[src/rtl/fb_arb_pkg.sv]
// Shared types and helpers for the frame buffer arbiter.
// Phase encoding matches the externally visible 'phase' port.
package fb_arb_pkg;

  typedef enum logic [1:0] {
    PH_IDLE    = 2'd0,
    PH_LOAD    = 2'd1,
    PH_SOBEL   = 2'd2,
    PH_DISPLAY = 2'd3
  } phase_e;

  typedef enum logic [2:0] {
    REQ_NONE  = 3'd0,
    REQ_LD    = 3'd1,
    REQ_SB_RD = 3'd2,
    REQ_SB_WR = 3'd3,
    REQ_VGA   = 3'd4
  } req_id_e;

  // Number of pixels in one image; also the base of the output image.
  function automatic int unsigned frame_pix(input int unsigned w, input int unsigned h);
    return w * h;
  endfunction

endpackage

[src/rtl/fb_addr_gen.sv]
// Row/column to linear BRAM address translation.
// out_sel picks the output image (based at one full frame) instead of the
// input image (based at 0). oob flags coordinates outside the image.
module fb_addr_gen
  import fb_arb_pkg::*;
#(
  parameter int unsigned IMG_W  = 640,
  parameter int unsigned IMG_H  = 480,
  parameter int unsigned ADDR_W = 20
) (
  input  logic [15:0]       row,
  input  logic [15:0]       col,
  input  logic              out_sel,
  output logic [ADDR_W-1:0] addr,
  output logic              oob
);

  localparam int unsigned       FRAME_PIX_L = frame_pix(IMG_W, IMG_H);
  localparam logic [ADDR_W-1:0] WIDTH_A     = ADDR_W'(IMG_W);
  localparam logic [ADDR_W-1:0] OUT_BASE_A  = ADDR_W'(FRAME_PIX_L);

  logic [ADDR_W-1:0] lin_s;

  // Linear offset inside the image plus the selected image base.
  always_comb begin
    oob   = (row >= 16'(IMG_H)) || (col >= 16'(IMG_W));
    lin_s = ADDR_W'(row) * WIDTH_A + ADDR_W'(col);
    if (out_sel) begin
      addr = lin_s + OUT_BASE_A;
    end else begin
      addr = lin_s;
    end
  end

endmodule

[src/rtl/frame_buffer_arbiter.sv]
// Frame buffer arbiter: owns the load -> Sobel -> display phase machine and
// shares the single-port frame BRAM among loader, Sobel engine and VGA.
// Grants are decided combinationally from the sampled requests; acks and BRAM
// strobes are registered one cycle later; read data returns one further cycle
// later together with the requester's valid.
// Optional feature macro: FB_ARB_VGA_PRIORITY_EN -- VGA is also served during
// the Sobel phase with strict priority over the Sobel engine.
module frame_buffer_arbiter
  import fb_arb_pkg::*;
#(
  parameter int unsigned IMG_W  = 640,
  parameter int unsigned IMG_H  = 480,
  parameter int unsigned ADDR_W = 20
) (
  input  logic              clk,
  input  logic              reset,
  input  logic              start,
  input  logic              ld_req,
  input  logic [7:0]        ld_data,
  output logic              ld_ack,
  input  logic              sb_rd_req,
  input  logic [15:0]       sb_rd_row,
  input  logic [15:0]       sb_rd_col,
  output logic              sb_rd_ack,
  output logic              sb_rd_valid,
  input  logic              sb_wr_req,
  input  logic [15:0]       sb_wr_row,
  input  logic [15:0]       sb_wr_col,
  input  logic [7:0]        sb_wr_data,
  output logic              sb_wr_ack,
  input  logic              sb_done,
  input  logic              vga_req,
  input  logic [15:0]       vga_row,
  input  logic [15:0]       vga_col,
  output logic              vga_ack,
  output logic              vga_valid,
  output logic [7:0]        rd_data,
  output logic              bram_en,
  output logic              bram_we,
  output logic [ADDR_W-1:0] bram_addr,
  output logic [7:0]        bram_wdata,
  input  logic [7:0]        bram_rdata,
  output logic              all_loaded,
  output logic              sobel_ready,
  output logic [1:0]        phase
);

  localparam int unsigned       FRAME_PIX_L = frame_pix(IMG_W, IMG_H);
  localparam logic [ADDR_W-1:0] LAST_PIX_A  = ADDR_W'(FRAME_PIX_L - 1);
  localparam logic [ADDR_W-1:0] ONE_A       = ADDR_W'(1);
  localparam logic [ADDR_W-1:0] ZERO_A      = ADDR_W'(0);

  phase_e            state_r, state_nx_s;
  req_id_e           grant_s, sb_pick_s;
  logic [ADDR_W-1:0] cnt_r, cnt_nx_s;
  logic              all_loaded_r, all_loaded_nx_s;
  logic              sobel_ready_r, sobel_ready_nx_s;
  logic              pref_wr_r, pref_wr_nx_s;

  logic [15:0]       ag_row_s, ag_col_s;
  logic              ag_out_s, ag_oob_s;
  logic [ADDR_W-1:0] ag_addr_s;

  logic              ld_ack_r, sb_rd_ack_r, sb_wr_ack_r, vga_ack_r;
  logic              bram_en_r, bram_we_r;
  logic [ADDR_W-1:0] bram_addr_r;
  logic [7:0]        bram_wdata_r;
  logic              rd_sb_p1_r, rd_vga_p1_r, oob_p1_r;
  logic              sb_rd_valid_r, vga_valid_r, oob_p2_r;

  // Sobel round-robin choice: on contention the side not granted last wins.
  always_comb begin
    sb_pick_s = REQ_NONE;
    if (sb_rd_req && sb_wr_req) begin
      sb_pick_s = pref_wr_r ? REQ_SB_WR : REQ_SB_RD;
    end else if (sb_rd_req) begin
      sb_pick_s = REQ_SB_RD;
    end else if (sb_wr_req) begin
      sb_pick_s = REQ_SB_WR;
    end else begin
      sb_pick_s = REQ_NONE;
    end
  end

  // Grant selection: only the requesters allowed in the current phase compete.
  always_comb begin
    grant_s = REQ_NONE;
    case (state_r)
      PH_IDLE: grant_s = REQ_NONE;
      PH_LOAD: begin
        if (ld_req) begin
          grant_s = REQ_LD;
        end else begin
          grant_s = REQ_NONE;
        end
      end
      PH_SOBEL: begin
`ifdef FB_ARB_VGA_PRIORITY_EN
        if (vga_req) begin
          grant_s = REQ_VGA;
        end else begin
          grant_s = sb_pick_s;
        end
`else
        grant_s = sb_pick_s;
`endif
      end
      PH_DISPLAY: begin
        if (vga_req) begin
          grant_s = REQ_VGA;
        end else begin
          grant_s = REQ_NONE;
        end
      end
      default: grant_s = REQ_NONE;
    endcase
  end

  // Route the granted requester's coordinates to the address generator.
  always_comb begin
    ag_row_s = 16'd0;
    ag_col_s = 16'd0;
    ag_out_s = 1'b0;
    case (grant_s)
      REQ_SB_RD: begin
        ag_row_s = sb_rd_row;
        ag_col_s = sb_rd_col;
        ag_out_s = 1'b0;
      end
      REQ_SB_WR: begin
        ag_row_s = sb_wr_row;
        ag_col_s = sb_wr_col;
        ag_out_s = 1'b1;
      end
      REQ_VGA: begin
        ag_row_s = vga_row;
        ag_col_s = vga_col;
        ag_out_s = 1'b1;
      end
      default: begin
        ag_row_s = 16'd0;
        ag_col_s = 16'd0;
        ag_out_s = 1'b0;
      end
    endcase
  end

  fb_addr_gen #(
    .IMG_W (IMG_W),
    .IMG_H (IMG_H),
    .ADDR_W(ADDR_W)
  ) u_addr_gen (
    .row    (ag_row_s),
    .col    (ag_col_s),
    .out_sel(ag_out_s),
    .addr   (ag_addr_s),
    .oob    (ag_oob_s)
  );

  // Round-robin pointer moves only on Sobel grants; VGA grants leave it alone.
  always_comb begin
    pref_wr_nx_s = pref_wr_r;
    if (grant_s == REQ_SB_RD) begin
      pref_wr_nx_s = 1'b1;
    end else if (grant_s == REQ_SB_WR) begin
      pref_wr_nx_s = 1'b0;
    end else begin
      pref_wr_nx_s = pref_wr_r;
    end
  end

  // Phase machine next state, load counter and phase flags.
  always_comb begin
    state_nx_s       = state_r;
    cnt_nx_s         = cnt_r;
    all_loaded_nx_s  = all_loaded_r;
    sobel_ready_nx_s = sobel_ready_r;
    case (state_r)
      PH_IDLE, PH_DISPLAY: begin
        if (start) begin
          state_nx_s       = PH_LOAD;
          cnt_nx_s         = ZERO_A;
          all_loaded_nx_s  = 1'b0;
          sobel_ready_nx_s = 1'b0;
        end else begin
          state_nx_s = state_r;
        end
      end
      PH_LOAD: begin
        if (grant_s == REQ_LD) begin
          cnt_nx_s = cnt_r + ONE_A;
          if (cnt_r == LAST_PIX_A) begin
            state_nx_s      = PH_SOBEL;
            all_loaded_nx_s = 1'b1;
          end else begin
            state_nx_s = PH_LOAD;
          end
        end else begin
          cnt_nx_s = cnt_r;
        end
      end
      PH_SOBEL: begin
        if (sb_done) begin
          state_nx_s       = PH_DISPLAY;
          sobel_ready_nx_s = 1'b1;
        end else begin
          state_nx_s = PH_SOBEL;
        end
      end
      default: state_nx_s = PH_IDLE;
    endcase
  end

  // Phase/control state register.
  always_ff @(posedge clk or posedge reset) begin
    if (reset) begin
      state_r       <= PH_IDLE;
      cnt_r         <= ZERO_A;
      all_loaded_r  <= 1'b0;
      sobel_ready_r <= 1'b0;
      pref_wr_r     <= 1'b0;
    end else begin
      state_r       <= state_nx_s;
      cnt_r         <= cnt_nx_s;
      all_loaded_r  <= all_loaded_nx_s;
      sobel_ready_r <= sobel_ready_nx_s;
      pref_wr_r     <= pref_wr_nx_s;
    end
  end

  // Registered acks, BRAM strobes and the two-stage read-valid pipeline.
  always_ff @(posedge clk or posedge reset) begin
    if (reset) begin
      ld_ack_r      <= 1'b0;
      sb_rd_ack_r   <= 1'b0;
      sb_wr_ack_r   <= 1'b0;
      vga_ack_r     <= 1'b0;
      bram_en_r     <= 1'b0;
      bram_we_r     <= 1'b0;
      bram_addr_r   <= ZERO_A;
      bram_wdata_r  <= 8'd0;
      rd_sb_p1_r    <= 1'b0;
      rd_vga_p1_r   <= 1'b0;
      oob_p1_r      <= 1'b0;
      sb_rd_valid_r <= 1'b0;
      vga_valid_r   <= 1'b0;
      oob_p2_r      <= 1'b0;
    end else begin
      ld_ack_r      <= (grant_s == REQ_LD);
      sb_rd_ack_r   <= (grant_s == REQ_SB_RD);
      sb_wr_ack_r   <= (grant_s == REQ_SB_WR);
      vga_ack_r     <= (grant_s == REQ_VGA);
      rd_sb_p1_r    <= (grant_s == REQ_SB_RD);
      rd_vga_p1_r   <= (grant_s == REQ_VGA);
      oob_p1_r      <= ag_oob_s && ((grant_s == REQ_SB_RD) || (grant_s == REQ_VGA));
      sb_rd_valid_r <= rd_sb_p1_r;
      vga_valid_r   <= rd_vga_p1_r;
      oob_p2_r      <= oob_p1_r;
      case (grant_s)
        REQ_LD: begin
          bram_en_r    <= 1'b1;
          bram_we_r    <= 1'b1;
          bram_addr_r  <= cnt_r;
          bram_wdata_r <= ld_data;
        end
        REQ_SB_WR: begin
          bram_en_r    <= !ag_oob_s;
          bram_we_r    <= !ag_oob_s;
          bram_addr_r  <= ag_oob_s ? ZERO_A : ag_addr_s;
          bram_wdata_r <= ag_oob_s ? 8'd0 : sb_wr_data;
        end
        REQ_SB_RD, REQ_VGA: begin
          bram_en_r    <= !ag_oob_s;
          bram_we_r    <= 1'b0;
          bram_addr_r  <= ag_oob_s ? ZERO_A : ag_addr_s;
          bram_wdata_r <= 8'd0;
        end
        default: begin
          bram_en_r    <= 1'b0;
          bram_we_r    <= 1'b0;
          bram_addr_r  <= ZERO_A;
          bram_wdata_r <= 8'd0;
        end
      endcase
    end
  end

  assign ld_ack      = ld_ack_r;
  assign sb_rd_ack   = sb_rd_ack_r;
  assign sb_wr_ack   = sb_wr_ack_r;
  assign vga_ack     = vga_ack_r;
  assign sb_rd_valid = sb_rd_valid_r;
  assign vga_valid   = vga_valid_r;
  assign bram_en     = bram_en_r;
  assign bram_we     = bram_we_r;
  assign bram_addr   = bram_addr_r;
  assign bram_wdata  = bram_wdata_r;
  assign all_loaded  = all_loaded_r;
  assign sobel_ready = sobel_ready_r;
  assign phase       = state_r;
  // BRAM output is only forwarded for in-range reads; otherwise zero.
  assign rd_data     = ((sb_rd_valid_r || vga_valid_r) && !oob_p2_r) ? bram_rdata : 8'd0;

endmodule

[config.mk]
export PLATFORM = asap7
export DESIGN_NAME = frame_buffer_arbiter
export DESIGN_NICKNAME = d
export VERILOG_FILES = /design/src/rtl/fb_arb_pkg.sv /design/src/rtl/fb_addr_gen.sv /design/src/rtl/frame_buffer_arbiter.sv
export SDC_FILE = /design/constraint.sdc
export NUM_CORES = 1
export LEC_CHECK = 0
export ABC_AREA = 1
export BUFFER_PORTS_ARGS = -buffer_cell BUFx4_ASAP7_75t_R
export CELL_PAD_IN_SITES_DETAIL_PLACEMENT = 0
export CELL_PAD_IN_SITES_GLOBAL_PLACEMENT = 1
export CORE_MARGIN = 1
export CORE_UTILIZATION = 38
export CORNER = WC
export DETAILED_ROUTE_END_ITERATION = 7
export PLACE_DENSITY = 0.9
export SETUP_SLACK_MARGIN = 50.0
export SYNTH_ARGS = -nofsm -noshare
export SYNTH_HDL_FRONTEND = slang
export SYNTH_SLANG_ARGS = --single-unit
[constraint.sdc]
# times in ps, capacitances in fF
create_clock -name clk -period 890 [get_ports clk]
set_input_delay 44.5 -clock clk [delete_from_list [all_inputs] [get_ports clk]]
set_output_delay 44.5 -clock clk [all_outputs]
set_load 2 [all_outputs]
==> results of run 1 <==
[sequential cells by signal (all words and copies together) (netlist names)]
signal / count
phase: 2
bram_en: 1
sb_wr_ack: 1
bram_wdata: 8
oob_p2_r: 1
sb_rd_valid: 1
cnt_r: 20
bram_we: 1
rd_sb_p1_r: 1
all_loaded: 1
sobel_ready: 1
rd_vga_p1_r: 1
bram_addr: 20
ld_ack: 1
oob_p1_r: 1
vga_valid: 1
pref_wr_r: 1
[synthesized netlist by cell type, drive strengths merged (10+ instances only)]
library cell	count
INV	133
NAND2	64
DFFASRHQN	63
NOR2	59
BUF	53
AOI21	49
OAI21	41
AND3	37
AO32	34
AO21	28
XOR2	20
AND2	13
NAND3	13
OA21	13
NOR3	10
[cell families (layout without fill, tap and decap cells)]
| family | Yosys count | count (layout) |
|---|---|---|
| XOR/XNOR | 24 | 24 |
| adder cells (fa/ha/maj) | 8 | 8 |
| flip-flops | 63 | 63 |
| AND/OR/NAND/NOR | 211 | 211 |
| other | 1 | 63 |
| buffers and inverters | 186 | 508 |
| AO/OA/AOI/OAI | 192 | 192 |
[stage by stage]
stage	area (µm²)	TNS, ps	setup WS, ps
2_1_floorplan	85.9	-586	-121
3_3_place_gp	115	-81.4	-24.9
3_5_place_dp	115	-150	-37.0
4_1_cts	119	-47.7	-13.2
5_1_grt	120	-278	-58.1
6_report	120	-82.0	-22.0
[final cells by class]
class,instances,area share
Clock inverter,2,0.00134
Inverter,133,0.0506
Tap cell,108,0.0263
Timing Repair Buffer,360,0.272
Sequential cell,63,0.200
Tie cell,63,0.0230
Clock buffer,13,0.0123
Multi-Input combinational cell,435,0.415
[timing repair]
action                                  4_1_cts  5_1_grt
pin swaps                                    25       11
endpoints found under the hold margin        36        0
endpoints found under the setup margin        8        8
setup buffers                                13        8
gates resized for setup                      13        1
hold buffers                                 17        0
[worst paths after layout]
| check | end | slack (ps) | cells past startpoint |
|---|---|---|---|
| min | bram_addr[12] | 8 | 2 |
| max reg2reg | bram_addr[18] | -22 | 22 |
| max in group asynchronous | bram_addr[7] | 681 | 4 |
| min reg2reg | vga_valid | 68 | 1 |
| max | bram_addr[18] | -22 | 22 |
| min in group asynchronous | ld_ack | 16 | 3 |
[where the power goes]
group / internal [µW] / leakage, µW / switching (µW)
Combinational: 25.5 / 1.57 / 20.1
Sequential: 56.6 / 0.133 / 3.21
Clock: 24.0 / 0.0277 / 23.1
Total: 106 / 1.73 / 46.4
[cells in the final DEF, fill, tap and decap left out, types with 17 or more instances in the layout]
cell type / n
BUFx4_ASAP7_75t_R: 184
BUFx2_ASAP7_75t_R: 158
INVx1_ASAP7_75t_R: 120
DFFASRHQNx1_ASAP7_75t_R: 63
TIEHIx1_ASAP7_75t_R: 63
NAND2x1_ASAP7_75t_R: 55
AOI21x1_ASAP7_75t_R: 49
NOR2x1_ASAP7_75t_R: 46
OAI21x1_ASAP7_75t_R: 41
AND3x1_ASAP7_75t_R: 37
AO32x1_ASAP7_75t_R: 34
AO21x1_ASAP7_75t_R: 28
XOR2x2_ASAP7_75t_R: 19
BUFx3_ASAP7_75t_R: 17
[critical path, stage by stage, from the launching register on]
cell,delay (ps)
DFFASRHQNx1_ASAP7_75t_R,121
INVx4_ASAP7_75t_R,23
NOR2x2_ASAP7_75t_R,25
BUFx6f_ASAP7_75t_R,35
NAND2x2_ASAP7_75t_R,32
OAI21x1_ASAP7_75t_R,33
NOR2x2_ASAP7_75t_R,30
XNOR2x2_ASAP7_75t_R,67
FAx1_ASAP7_75t_R,54
BUFx3_ASAP7_75t_R,48
OAI21x1_ASAP7_75t_R,23
AOI21x1_ASAP7_75t_R,29
NOR2x1_ASAP7_75t_R,27
AOI21x1_ASAP7_75t_R,22
NOR2x1_ASAP7_75t_R,22
INVx1_ASAP7_75t_R,16
AO21x1_ASAP7_75t_R,33
FAx1_ASAP7_75t_R,37
OAI21x1_ASAP7_75t_R,36
NOR2x1_ASAP7_75t_R,39
XOR2x2_ASAP7_75t_R,62
XOR2x2_ASAP7_75t_R,43
OAI21x1_ASAP7_75t_R,17
[layer usage]
layer  share of wire  routed length (µm)  GRT usage
M2              0.36                 753      0.204
M3              0.49                1010      0.182
M4              0.11                 233     0.0289
M5             0.036                  74     0.0248
M6                 0                   0          0
M7                 0                   0          0
==> reports/metrics.csv, run 1 <==
stage;metric;value;unit
outcome;run status;complete, but fails checks;
outcome;violations in the final reports;negative setup slack;
grt;Overflow after GRT;0;
setup_path;critical path capture point type;flip-flop;
floorplan;die extent in y;16.8;µm
yosys;proportion of synthesized chip area in sequential cells;0.288;
layout;sequential cell area;23.9;µm²
routing;Detailed Routing Iterations Pass 1;4;
routing;Via Count;7282;
timing;final hold slack;7.58;ps
placed_design;post-placement cell count;1124;
pwr;overall power after layout;154;µW
setup_path;critical path launch point;phase[0];
yosys;Yosys warning total;1;
yosys;number of cells produced by synthesis;685;
setup_path;CP startpoint kind;flip-flop;
setup_path;r2r startpoint;phase[0];
timing;Period minus WS final;912;ps
yosys;area fraction in compound gates after synthesis;0.266;
routing;final antenna-violating net count;0;
grt;pin count of the biggest net entering global routing;36;
timing;number of hold violations in the final report;0;
clock_tree;buffer depth of the longest clock path;2;
floorplan;FP Rows;54;
yosys;Distinct cells, synth;37;
setup_path;critical setup path kind;reg2reg;
yosys;xor and xnor area share after synthesis;0.0465;
placed_design;weighted congestion at the end of routability-driven global placement;0.576;
pwr;peak supply drop;0.730;mV
yosys;area leader, netlist;DFFASRHQNx1_ASAP7_75t_R;
yosys;largest cells by area after synthesis;DFFASRHQNx1_ASAP7_75t_R (29%), AOI21x1_ASAP7_75t_R (6.9%), INVx1_ASAP7_75t_R (6.6%), NAND2x1_ASAP7_75t_R (6.2%), OAI21x1_ASAP7_75t_R (5.8%);
timing;max-slew violation count;0;
timing;upper clock frequency limit;1100;MHz
setup_path;data arrival time of the critical path;970;ps
floorplan;core outline area;215;µm²
routing;vias per std cell;6.19;
clock_tree;total clock buffers created by CTS;9;
yosys;share of flip-flops with an asynchronous set or reset;1.00;
timing;pin slew with the least headroom to its limit;261;ps
yosys;proportion of netlist area held by the largest area contributor;0.288;
yosys;synthesized-area fraction occupied by adder cells;0.0197;
clock_tree;number of sinks on the clock net;63;
setup_path;CP max FO;6;
timing;unrepaired setup endpoints after global routing;true;
floorplan;I/O pin count;176;
min_path;source of the worst hold timing path;ld_req;
clock_tree;CTS tree;built;
timing;final clock skew;7.39;ps
floorplan;initial core utilization;0.386;
grt;via count of the first global-routing pass;6869;
yosys;Simple-Gate Fraction of Synth Area;0.261;
timing;minimum setup slack in the final design;-22.0;ps
job;maxcap violations;0;
layout;diodes inserted;0;
layout;share of final-layout standard cells stronger than drive strength 1;0.441;
yosys;number of flip-flops and latches in the synthesized netlist;63;
routing;DR iter-0 viols;119;
pwr;P_leak;1.73;µW
layout;layout net count;1201;
placed_design;total of buffers placed on input and output ports;175;
min_path;Hold/Removal Path Class;in2reg;
layout;signed area change from the synthesized netlist to the final layout;44.1;%
routing;post-route DRC violation count;0;
placed_design;Final HPWL DP;1.79;mm
routing;total wire length;2.07;mm
layout;Layout Utilization;0.557;
setup_path;Crit path required time;948;ps
clock_tree;CTS Root Buffer Type;BUFx4_ASAP7_75t_R;
floorplan;die width;16.8;µm
yosys;commonest register cell after synthesis;DFFASRHQNx1_ASAP7_75t_R;
layout;count of filler cells inserted in the layout;1155;
timing;final critical-path share of the clock period;1.02;
yosys;dominant combinational cell family by area after synthesis;compound AO/OA/AOI/OAI gates;
routing;routed len/inst;1.76;µm
timing;worst relative slew slack;0.184;
yosys;combined area of all synthesized cells;83.0;µm²
grt;first-pass GRT wire length;3.30;mm
clock_tree;insertion delay of the later-clocked pin in the worst-skew pair;93;ps
clock_tree;number of levels in the clock H-tree;3;
grt;Overall Global Routing Usage;0.0902;
pwr;Cell Pwr Density;1290;nW/µm²
floorplan;area of the die;282;µm²
clock_tree;Clk pin slew, worst setup/hold paths;34;ps
layout;combined area of the multi-input logic cells;49.6;µm²
layout;final standard cell count with taps included and fillers excluded;1177;
yosys;Avg Synthesized Cell Area;0.121;µm²
timing;final-report setup violation count;5;
Note: power is estimated with default switching activity, not from simulation.
==> run 2: changes to the inputs <==
--- a/config.mk
+++ b/config.mk
@@ -7,14 +7,13 @@
 export LEC_CHECK = 0
 export ABC_AREA = 1
 export BUFFER_PORTS_ARGS = -buffer_cell BUFx4_ASAP7_75t_R
-export CELL_PAD_IN_SITES_DETAIL_PLACEMENT = 0
-export CELL_PAD_IN_SITES_GLOBAL_PLACEMENT = 1
 export CORE_MARGIN = 1
-export CORE_UTILIZATION = 38
+export CORE_UTILIZATION = 50
 export CORNER = WC
 export DETAILED_ROUTE_END_ITERATION = 7
 export PLACE_DENSITY = 0.9
 export SETUP_SLACK_MARGIN = 50.0
+export SLEW_MARGIN = 5
 export SYNTH_ARGS = -nofsm -noshare
 export SYNTH_HDL_FRONTEND = slang
 export SYNTH_SLANG_ARGS = --single-unit
==> constraint.sdc (replaced) <==
# times in ps, capacitances in fF
create_clock -name clk -period 835 [get_ports clk]
set_input_delay 41.75 -clock clk [delete_from_list [all_inputs] [get_ports clk]]
set_output_delay 41.75 -clock clk [all_outputs]
set_load 2 [all_outputs]
==> run 2 against run 1 <==
The run still ends with negative setup slack unresolved. Via count rose by 4.9%. Sequential power up 6.5%. Critical path depth unchanged. Total power grew 6.1%. Clock skew is 0.39 ps lower. Die area shrank 21%. Setup slack worse by 54 ps. Global-route usage rose by 3.3 points.
==> reports/metrics.csv, run 2 (synthesis results as in run 1) <==
stage;metric;value;unit;change
setup_path;critical path cell sequence;BUFx3, NAND2x2, NOR2x2, BUFx2, AOI21x1, NAND2x2, BUFx6f, NAND2x1, FAx1, BUFx3, NOR2x1, NOR2x1, AOI21x1, NOR2x1, INVx1, AO21x1, FAx1, INVx1, OAI21x1, NAND3x1, NAND2x1, OAI22x1;;
timing;setup_tns;-378;ps;-296 ps
outcome;violations in the final reports;negative setup slack;;
routing;vias per std cell;6.48;;+4.7%
timing;Period minus WS final;911;ps;-1.07 ps
routing;routed len/inst;1.88;µm;+6.9%
setup_path;data arrival time of the critical path;969;ps;-2 ps
clock_tree;CTS tree;built;;
grt;M2 Resource Use GR;0.253;;+0.0486
setup_path;Worst path max stage delay;126;ps;+5 ps
routing;final antenna-violating net count;0;;unchanged
timing;unrepaired setup endpoints after global routing;true;;
timing;max-slew violation count;0;;unchanged
grt;M3 track utilization from global routing;0.265;;+0.0835
timing;final hold slack;8.95;ps;+1.38 ps
placed_design;Final HPWL DP;1.81;mm;+1.2%
timing;minimum setup slack in the final design;-76.0;ps;-53.9 ps
clock_tree;Clk pin slew, worst setup/hold paths;37;ps;+4 ps
setup_path;Crit path required time;893;ps;-56 ps
layout;most frequent standard cell in the layout excluding fill and tap cells;BUFx4_ASAP7_75t_R;;
grt;pin count of the biggest net entering global routing;35;;-2.8%
outcome;run status;complete, but fails checks;;
routing;Detailed Routing Iterations Pass 1;4;;unchanged
routing;Via Count;7637;;+4.9%
layout;final standard cell count with taps included and fillers excluded;1179;;+0.17%
layout;signed area change from the synthesized netlist to the final layout;46.1;%;
layout;Final Cell Area;121;µm²;+1.4%
placed_design;Placed Area;115;µm²;+0.19%
clock_tree;insertion delay of the later-clocked pin in the worst-skew pair;93;ps;about the same
placed_design;total of buffers placed on input and output ports;175;;unchanged
grt;M4 Resource Use GR;0.0412;;+0.0123
timing;pin slew with the least headroom to its limit;263;ps;+2.09 ps
grt;GRT Max-Usage Layer;M3;;
timing;final clock skew;7.00;ps;-0.391 ps
setup_path;CP startpoint kind;flip-flop;;
layout;layout net count;1216;;+1.2%
setup_path;critical setup path kind;reg2reg;;
timing;final critical-path share of the clock period;1.09;;+0.0662
placed_design;Placement Setup Slack;-96.3;ps;-59.3 ps
placed_design;post-placement cell count;1118;;-0.53%
floorplan;die width;14.9;µm;-11%
clock_tree;CTS Root Buffer Type;BUFx4_ASAP7_75t_R;;
layout;share of final-layout standard cells stronger than drive strength 1;0.452;;+0.0110
clock_tree;number of sinks on the clock net;63;;unchanged
placed_design;weighted congestion at the end of routability-driven global placement;0.583;;+1.3%
floorplan;initial core utilization;0.509;;+0.123
timing;final-report setup violation count;6;;+1
floorplan;I/O pin count;176;;unchanged
job;maxcap violations;0;;unchanged
floorplan;area of the die;222;µm²;-21%
pwr;peak supply drop;0.825;mV;+13%
floorplan;die extent in y;14.9;µm;-11%
setup_path;Worst Reg-to-Reg Cells;22;;unchanged
floorplan;core outline area;163;µm²;-24%
timing;number of hold violations in the final report;0;;unchanged
grt;Overflow after GRT;0;;unchanged
layout;commonest cells after routing, fill and taps aside;BUFx4_ASAP7_75t_R (184), BUFx2_ASAP7_75t_R (159), INVx1_ASAP7_75t_R (120), DFFASRHQNx1_ASAP7_75t_R (63), TIEHIx1_ASAP7_75t_R (63);;
setup_path;CP max FO;5;;-1
min_path;Hold/Removal Path Class;in2async;;
setup_path;critical path capture point type;flip-flop;;
clock_tree;total clock buffers created by CTS;9;;unchanged
layout;diodes inserted;0;;unchanged
grt;first-pass GRT wire length;3.58;mm;+8.4%
grt;Overall Global Routing Usage;0.124;;+0.0334
routing;DR iter-0 viols;115;;-3.4%
routing;total wire length;2.22;mm;+7.1%
timing;upper clock frequency limit;1100;MHz;+0.12%
clock_tree;buffer depth of the longest clock path;2;;unchanged
floorplan;FP Rows;47;;-13%
timing;worst relative slew slack;0.177;;-0.00654
routing;post-route DRC violation count;0;;unchanged
setup_path;slowest stage cell, crit path;DFFASRHQNx1_ASAP7_75t_R;;
grt;via count of the first global-routing pass;7396;;+7.7%
pwr;P_leak;1.79;µW;+3.1%
pwr;Cell Pwr Density;1350;nW/µm²;+4.6%
setup_path;Top cell by count, worst path;NOR2x1_ASAP7_75t_R;;
clock_tree;number of levels in the clock H-tree;3;;unchanged
layout;count of filler cells inserted in the layout;686;;-41%
run 2: per-stage QoR:
stage,total power [µW],utilization
final,164,0.744
after global routing,169,0.744
after CTS,164,0.742
after detailed placement,114,0.704
after global placement,114,0.704
after floorplan,94.0,-
run 2: worst paths after layout:
| path | startpoint | to | slack [ps] |
|---|---|---|---|
| min in group clk | sb_wr_data[1] | bram_wdata[1] | 15 |
| worst max-delay path | phase[0] | bram_addr[16] | -76 |
| worst min-delay path | reset | bram_wdata[6] | 9 |
| max in group asynchronous | reset | oob_p1_r | 634 |
| worst max register to register | phase[0] | bram_addr[16] | -76 |
| worst min register to register | oob_p1_r | oob_p2_r | 66 |
run 2: timing repair:
item,in CTS,in global routing
resized for setup,30,2
setup endpoints to repair,10,17
setup buffers,23,4
hold buffers,17,1
endpoints found under the hold margin,37,2
pin swaps,41,10
run 2: per-layer routing:
| metal | vias to the layer above | wire (µm) | part of all wire |
|---|---|---|---|
| M7 | - | 0 | 0 |
| M6 | 0 | 0 | 0 |
| M5 | 0 | 93 | 0.042 |
| M4 | 89 | 296 | 0.13 |
| M3 | 593 | 1140 | 0.51 |
| M2 | 3994 | 693 | 0.31 |
| M1 | 2961 | - | - |
run 2: area by class of cell:
cell class | instances | area, µm² | share of cell area
clock inverters | 7 | 0.904 | 0.00745
tie cells | 63 | 2.76 | 0.0227
well taps | 94 | 2.74 | 0.0226
flip-flops and latches | 63 | 23.9 | 0.197
multi-input cells | 435 | 49.8 | 0.411
repair buffers | 375 | 34.2 | 0.282
inverters | 133 | 6.05 | 0.0499
clock buffers | 9 | 0.919 | 0.00757
run 2: critical path: cells and delay by family (launching register included):
family	cells	cell delay, ps
buffers and inverters	6	214
flip-flops	1	126
adder cells (fa/ha/maj)	2	158
AO/OA/AOI/OAI	5	138
AND/OR/NAND/NOR	9	236
run 2: power breakdown:
group          switching, µW  internal, µW
sequential              3.43          60.2
clock                   29.5          19.3
combinational           22.1          27.4
==> run 3: changes to the inputs <==
--- a/config.mk
+++ b/config.mk
@@ -8,12 +8,13 @@
 export ABC_AREA = 1
 export BUFFER_PORTS_ARGS = -buffer_cell BUFx4_ASAP7_75t_R
 export CORE_MARGIN = 1
-export CORE_UTILIZATION = 50
+export CORE_UTILIZATION = 49
 export CORNER = WC
 export DETAILED_ROUTE_END_ITERATION = 7
-export PLACE_DENSITY = 0.9
+export PLACE_DENSITY = 0.89
 export SETUP_SLACK_MARGIN = 50.0
-export SLEW_MARGIN = 5
 export SYNTH_ARGS = -nofsm -noshare
 export SYNTH_HDL_FRONTEND = slang
+export SYNTH_HIERARCHICAL = 1
+export SYNTH_MINIMUM_KEEP_SIZE = 0
 export SYNTH_SLANG_ARGS = --single-unit
==> run 3 against run 2 <==
The run still ends with negative setup slack unresolved. Count of clock-buffer cells in the layout up 1. Non-clock buffer count down 84. Area after synthesis down 2.1%. Combinational power up 31%. Die area about the same. Sequential power down 14%. Flip-flop and latch count unchanged. Via count down 12%. Synthesized cell count down 4.2%. Critical path depth up 4. Clock power up 9.6%. Critical endpoint is now bram_addr[19]. Largest cell class unchanged.
==> reports/metrics.csv, run 3 <==
stage;metric;value;unit;change
pwr;Cell Pwr Density;1560;nW/µm²;+16%
yosys;most frequent cell after synthesis;INVx1_ASAP7_75t_R;;
layout;Layout Utilization;0.687;;-0.0568
timing;Period minus WS final;984;ps;+73.0 ps
yosys;Distinct cells, synth;34;;-8.1%
clock_tree;number of levels in the clock H-tree;3;;unchanged
outcome;run status;complete, but fails checks;;
setup_path;critical path launch point;phase[0];;
yosys;share of flip-flops with an asynchronous set or reset;1.00;;unchanged
pwr;peak supply drop;1.01;mV;+23%
setup_path;Crit path required time;899;ps;+6 ps
setup_path;critical setup path kind;reg2reg;;
layout;layout net count;1108;;-8.9%
timing;number of hold violations in the final report;0;;unchanged
timing;upper clock frequency limit;1020;MHz;-7.4%
grt;via count of the first global-routing pass;6518;;-12%
yosys;commonest register cell after synthesis;DFFASRHQNx1_ASAP7_75t_R;;
yosys;Avg Synthesized Cell Area;0.124;µm²;+2.3%
yosys;number of flip-flops and latches in the synthesized netlist;63;;unchanged
timing;final critical-path share of the clock period;1.18;;+0.0874
yosys;area leader, netlist;DFFASRHQNx1_ASAP7_75t_R;;
min_path;Hold/Removal Path Class;in2async;;
outcome;violations in the final reports;negative setup slack;;
timing;max-slew violation count;0;;unchanged
floorplan;FP Rows;47;;unchanged
placed_design;Final HPWL DP;1.58;mm;-13%
yosys;proportion of netlist area held by the largest area contributor;0.294;;+0.00603
layout;Final Cell Area;112;µm²;-7.6%
routing;M4 routed wirelength;231;µm;-22%
placed_design;Placed Area;108;µm²;-5.7%
clock_tree;total clock buffers created by CTS;9;;unchanged
timing;final clock skew;10.7;ps;+3.67 ps
layout;signed area change from the synthesized netlist to the final layout;37.8;%;
routing;routed length on M2;566;µm;-18%
routing;WL M3;969;µm;-15%
pwr;sequential power share;0.312;;-0.077
timing;final-report setup violation count;7;;+1
clock_tree;Clk pin slew, worst setup/hold paths;37;ps;about the same
setup_path;Worst path max stage delay;104;ps;-22 ps
layout;share of final-layout standard cells stronger than drive strength 1;0.432;;-0.0200
setup_path;CP startpoint kind;flip-flop;;
layout;commonest cells after routing, fill and taps aside;BUFx4_ASAP7_75t_R (184), INVx1_ASAP7_75t_R (106), BUFx2_ASAP7_75t_R (101);;
setup_path;r2r startpoint;phase[0];;
clock_tree;CTS Root Buffer Type;BUFx4_ASAP7_75t_R;;
grt;Overflow after GRT;0;;unchanged
yosys;largest cells by area after synthesis;DFFASRHQNx1_ASAP7_75t_R (29%), AO22x1_ASAP7_75t_R (8.2%), NOR2x1_ASAP7_75t_R (7.0%), INVx1_ASAP7_75t_R (5.9%), NAND2x1_ASAP7_75t_R (5.6%);;
pwr;combinational power share;0.382;;+0.070
routing;total wire length;1.86;mm;-16%
setup_path;slowest stage cell, crit path;DFFASRHQNx1_ASAP7_75t_R;;
timing;setup_tns;-674;ps;-297 ps
layout;final standard cell count with taps included and fillers excluded;1074;;-8.9%
grt;first-pass GRT wire length;3.05;mm;-15%
setup_path;CP max FO;6;;+1
routing;Detailed Routing Iterations Pass 1;4;;unchanged
routing;routed len/inst;1.73;µm;-7.8%
floorplan;initial core utilization;0.499;;-0.0105
pwr;P_leak;1.56;µW;-13%
grt;pin count of the biggest net entering global routing;33;;-5.7%
floorplan;area of the die;222;µm²;about the same
yosys;Yosys warning total;33;;+32
pwr;NetSw;68.5;µW;+25%
placed_design;weighted congestion at the end of routability-driven global placement;0.564;;-3.3%
timing;pin slew with the least headroom to its limit;263;ps;-0.178 ps
routing;Via Count;6683;;-12%
clock_tree;insertion delay of the later-clocked pin in the worst-skew pair;97;ps;+4 ps
floorplan;die width;14.9;µm;about the same
routing;vias per std cell;6.22;;-3.9%
clock_tree;buffer depth of the longest clock path;2;;unchanged
timing;unrepaired setup endpoints after global routing;true;;
yosys;proportion of synthesized chip area in sequential cells;0.294;;+0.00603
layout;diodes inserted;0;;unchanged
yosys;combined area of all synthesized cells;81.3;µm²;-2.1%
pwr;switching part of the total;0.391;;+0.0549
setup_path;data arrival time of the critical path;1048;ps;+79 ps
placed_design;post-placement cell count;1034;;-7.5%
layout;most frequent standard cell in the layout excluding fill and tap cells;BUFx4_ASAP7_75t_R;;
pwr;Clock Power Share;0.306;;+0.008
pwr;internal portion of total power;105;µW;-1.6%
grt;Overall Global Routing Usage;0.105;;-0.0188
routing;DR iter-0 viols;104;;-9.6%
setup_path;critical path capture point type;flip-flop;;
clock_tree;number of sinks on the clock net;63;;unchanged
job;maxcap violations;0;;unchanged
placed_design;total of buffers placed on input and output ports;175;;unchanged
yosys;number of cells produced by synthesis;656;;-4.2%
floorplan;core outline area;163;µm²;unchanged
yosys;most used standard cells in the synthesized netlist;INVx1_ASAP7_75t_R (109), NOR2x1_ASAP7_75t_R (65), DFFASRHQNx1_ASAP7_75t_R (63), NAND2x1_ASAP7_75t_R (52), AO22x1_ASAP7_75t_R (51);;
clock_tree;CTS tree;built;;
routing;post-route DRC violation count;0;;unchanged
routing;final antenna-violating net count;0;;unchanged
timing;worst relative slew slack;0.178;;+0.000557
timing;minimum setup slack in the final design;-149;ps;-73.0 ps
floorplan;I/O pin count;176;;unchanged
floorplan;die extent in y;14.9;µm;about the same
[run 3: cell types whose count changed in the layout (fill, tap and decap cells not counted), sizes merged, moves of 10 or more]
cell | previous run | this run
AND3 | 37 | 8
AO21 | 28 | 47
AO22 | 2 | 51
AO32 | 34 | 9
AOI21 | 49 | 26
BUF | 384 | 301
INV | 139 | 123
NOR2 | 59 | 69
[run 3: routing by layer]
metal | track usage | share of wire | vias to the layer above
M1 | - | - | 2683
M2 | 0.204 | 0.30 | 3425
M3 | 0.224 | 0.52 | 459
M4 | 0.0435 | 0.12 | 114
M5 | 0.0387 | 0.051 | 2
M6 | 0 | 0 | 0
M7 | 0 | 0 | -
[run 3: path summary, 6_finish.rpt]
check / cells after the start / to / slack, ps
worst max-delay path: 26 / bram_addr[19] / -149
worst max register to register: 26 / bram_addr[19] / -149
worst min-delay path: 3 / bram_addr[4] / 12
worst min register to register: 1 / oob_p2_r / 67
max in group asynchronous: 4 / cnt_r[8] / 635
min in group clk: 3 / bram_addr[3] / 13
[run 3: cell families (layout without fill, tap and decap cells)]
group,after synthesis,after routing,synth area share
adder cells (fa/ha/maj),5,5,0.0125
AND/OR/NAND/NOR,193,193,0.239
AO/OA/AOI/OAI,194,194,0.268
XOR/XNOR,38,38,0.0757
flip-flops,63,63,0.294
other,1,63,0.000538
buffers and inverters,162,424,0.110
[run 3: final cells by class]
class | instances | area (µm²)
Clock buffer | 10 | 1.12
Clock inverter | 6 | 0.642
Fill cell | 754 | 51.0
Inverter | 117 | 5.37
Multi-Input combinational cell | 430 | 48.9
Sequential cell | 63 | 23.9
Tap cell | 94 | 2.74
Tie cell | 63 | 2.76
Timing Repair Buffer | 291 | 26.7
[run 3: per-stage QoR]
stage / hold WS (ps) / total power (µW) / setup WS [ps]
6_report: 12.2 / 175 / -149
3_5_place_dp: 71.3 / 120 / -156
2_1_floorplan: 52.4 / 98.7 / -293
5_1_grt: 8.49 / 181 / -199
3_3_place_gp: 69.2 / 120 / -135
4_1_cts: 10.5 / 175 / -149
[run 3: repair_timing]
item	4_1_cts	5_1_grt
setup buffers	5	0
setup endpoints to repair	8	8
endpoints found under the hold margin	41	0
resized for setup	8	3
hold buffers	19	0
pin swaps	14	9
[run 3: worst max-delay path, delay by kind of cell, from the launching register on]
family,cells,cell delay (ps)
XOR/XNOR,1,33
flip-flops,1,104
buffers and inverters,6,166
AND/OR/NAND/NOR,8,206
AO/OA/AOI/OAI,9,309
adder cells (fa/ha/maj),2,131
[run 3: power by group through the flow]
stage	clock network [µW]	registers, µW	logic (µW)
2_1_floorplan	0	56.4	42.3
3_3_place_gp	0	55.8	63.7
3_5_place_dp	0	56.0	64.1
4_1_cts	53.5	54.6	66.5
5_1_grt	56.2	55.0	69.6
6_report	53.6	54.7	67.0
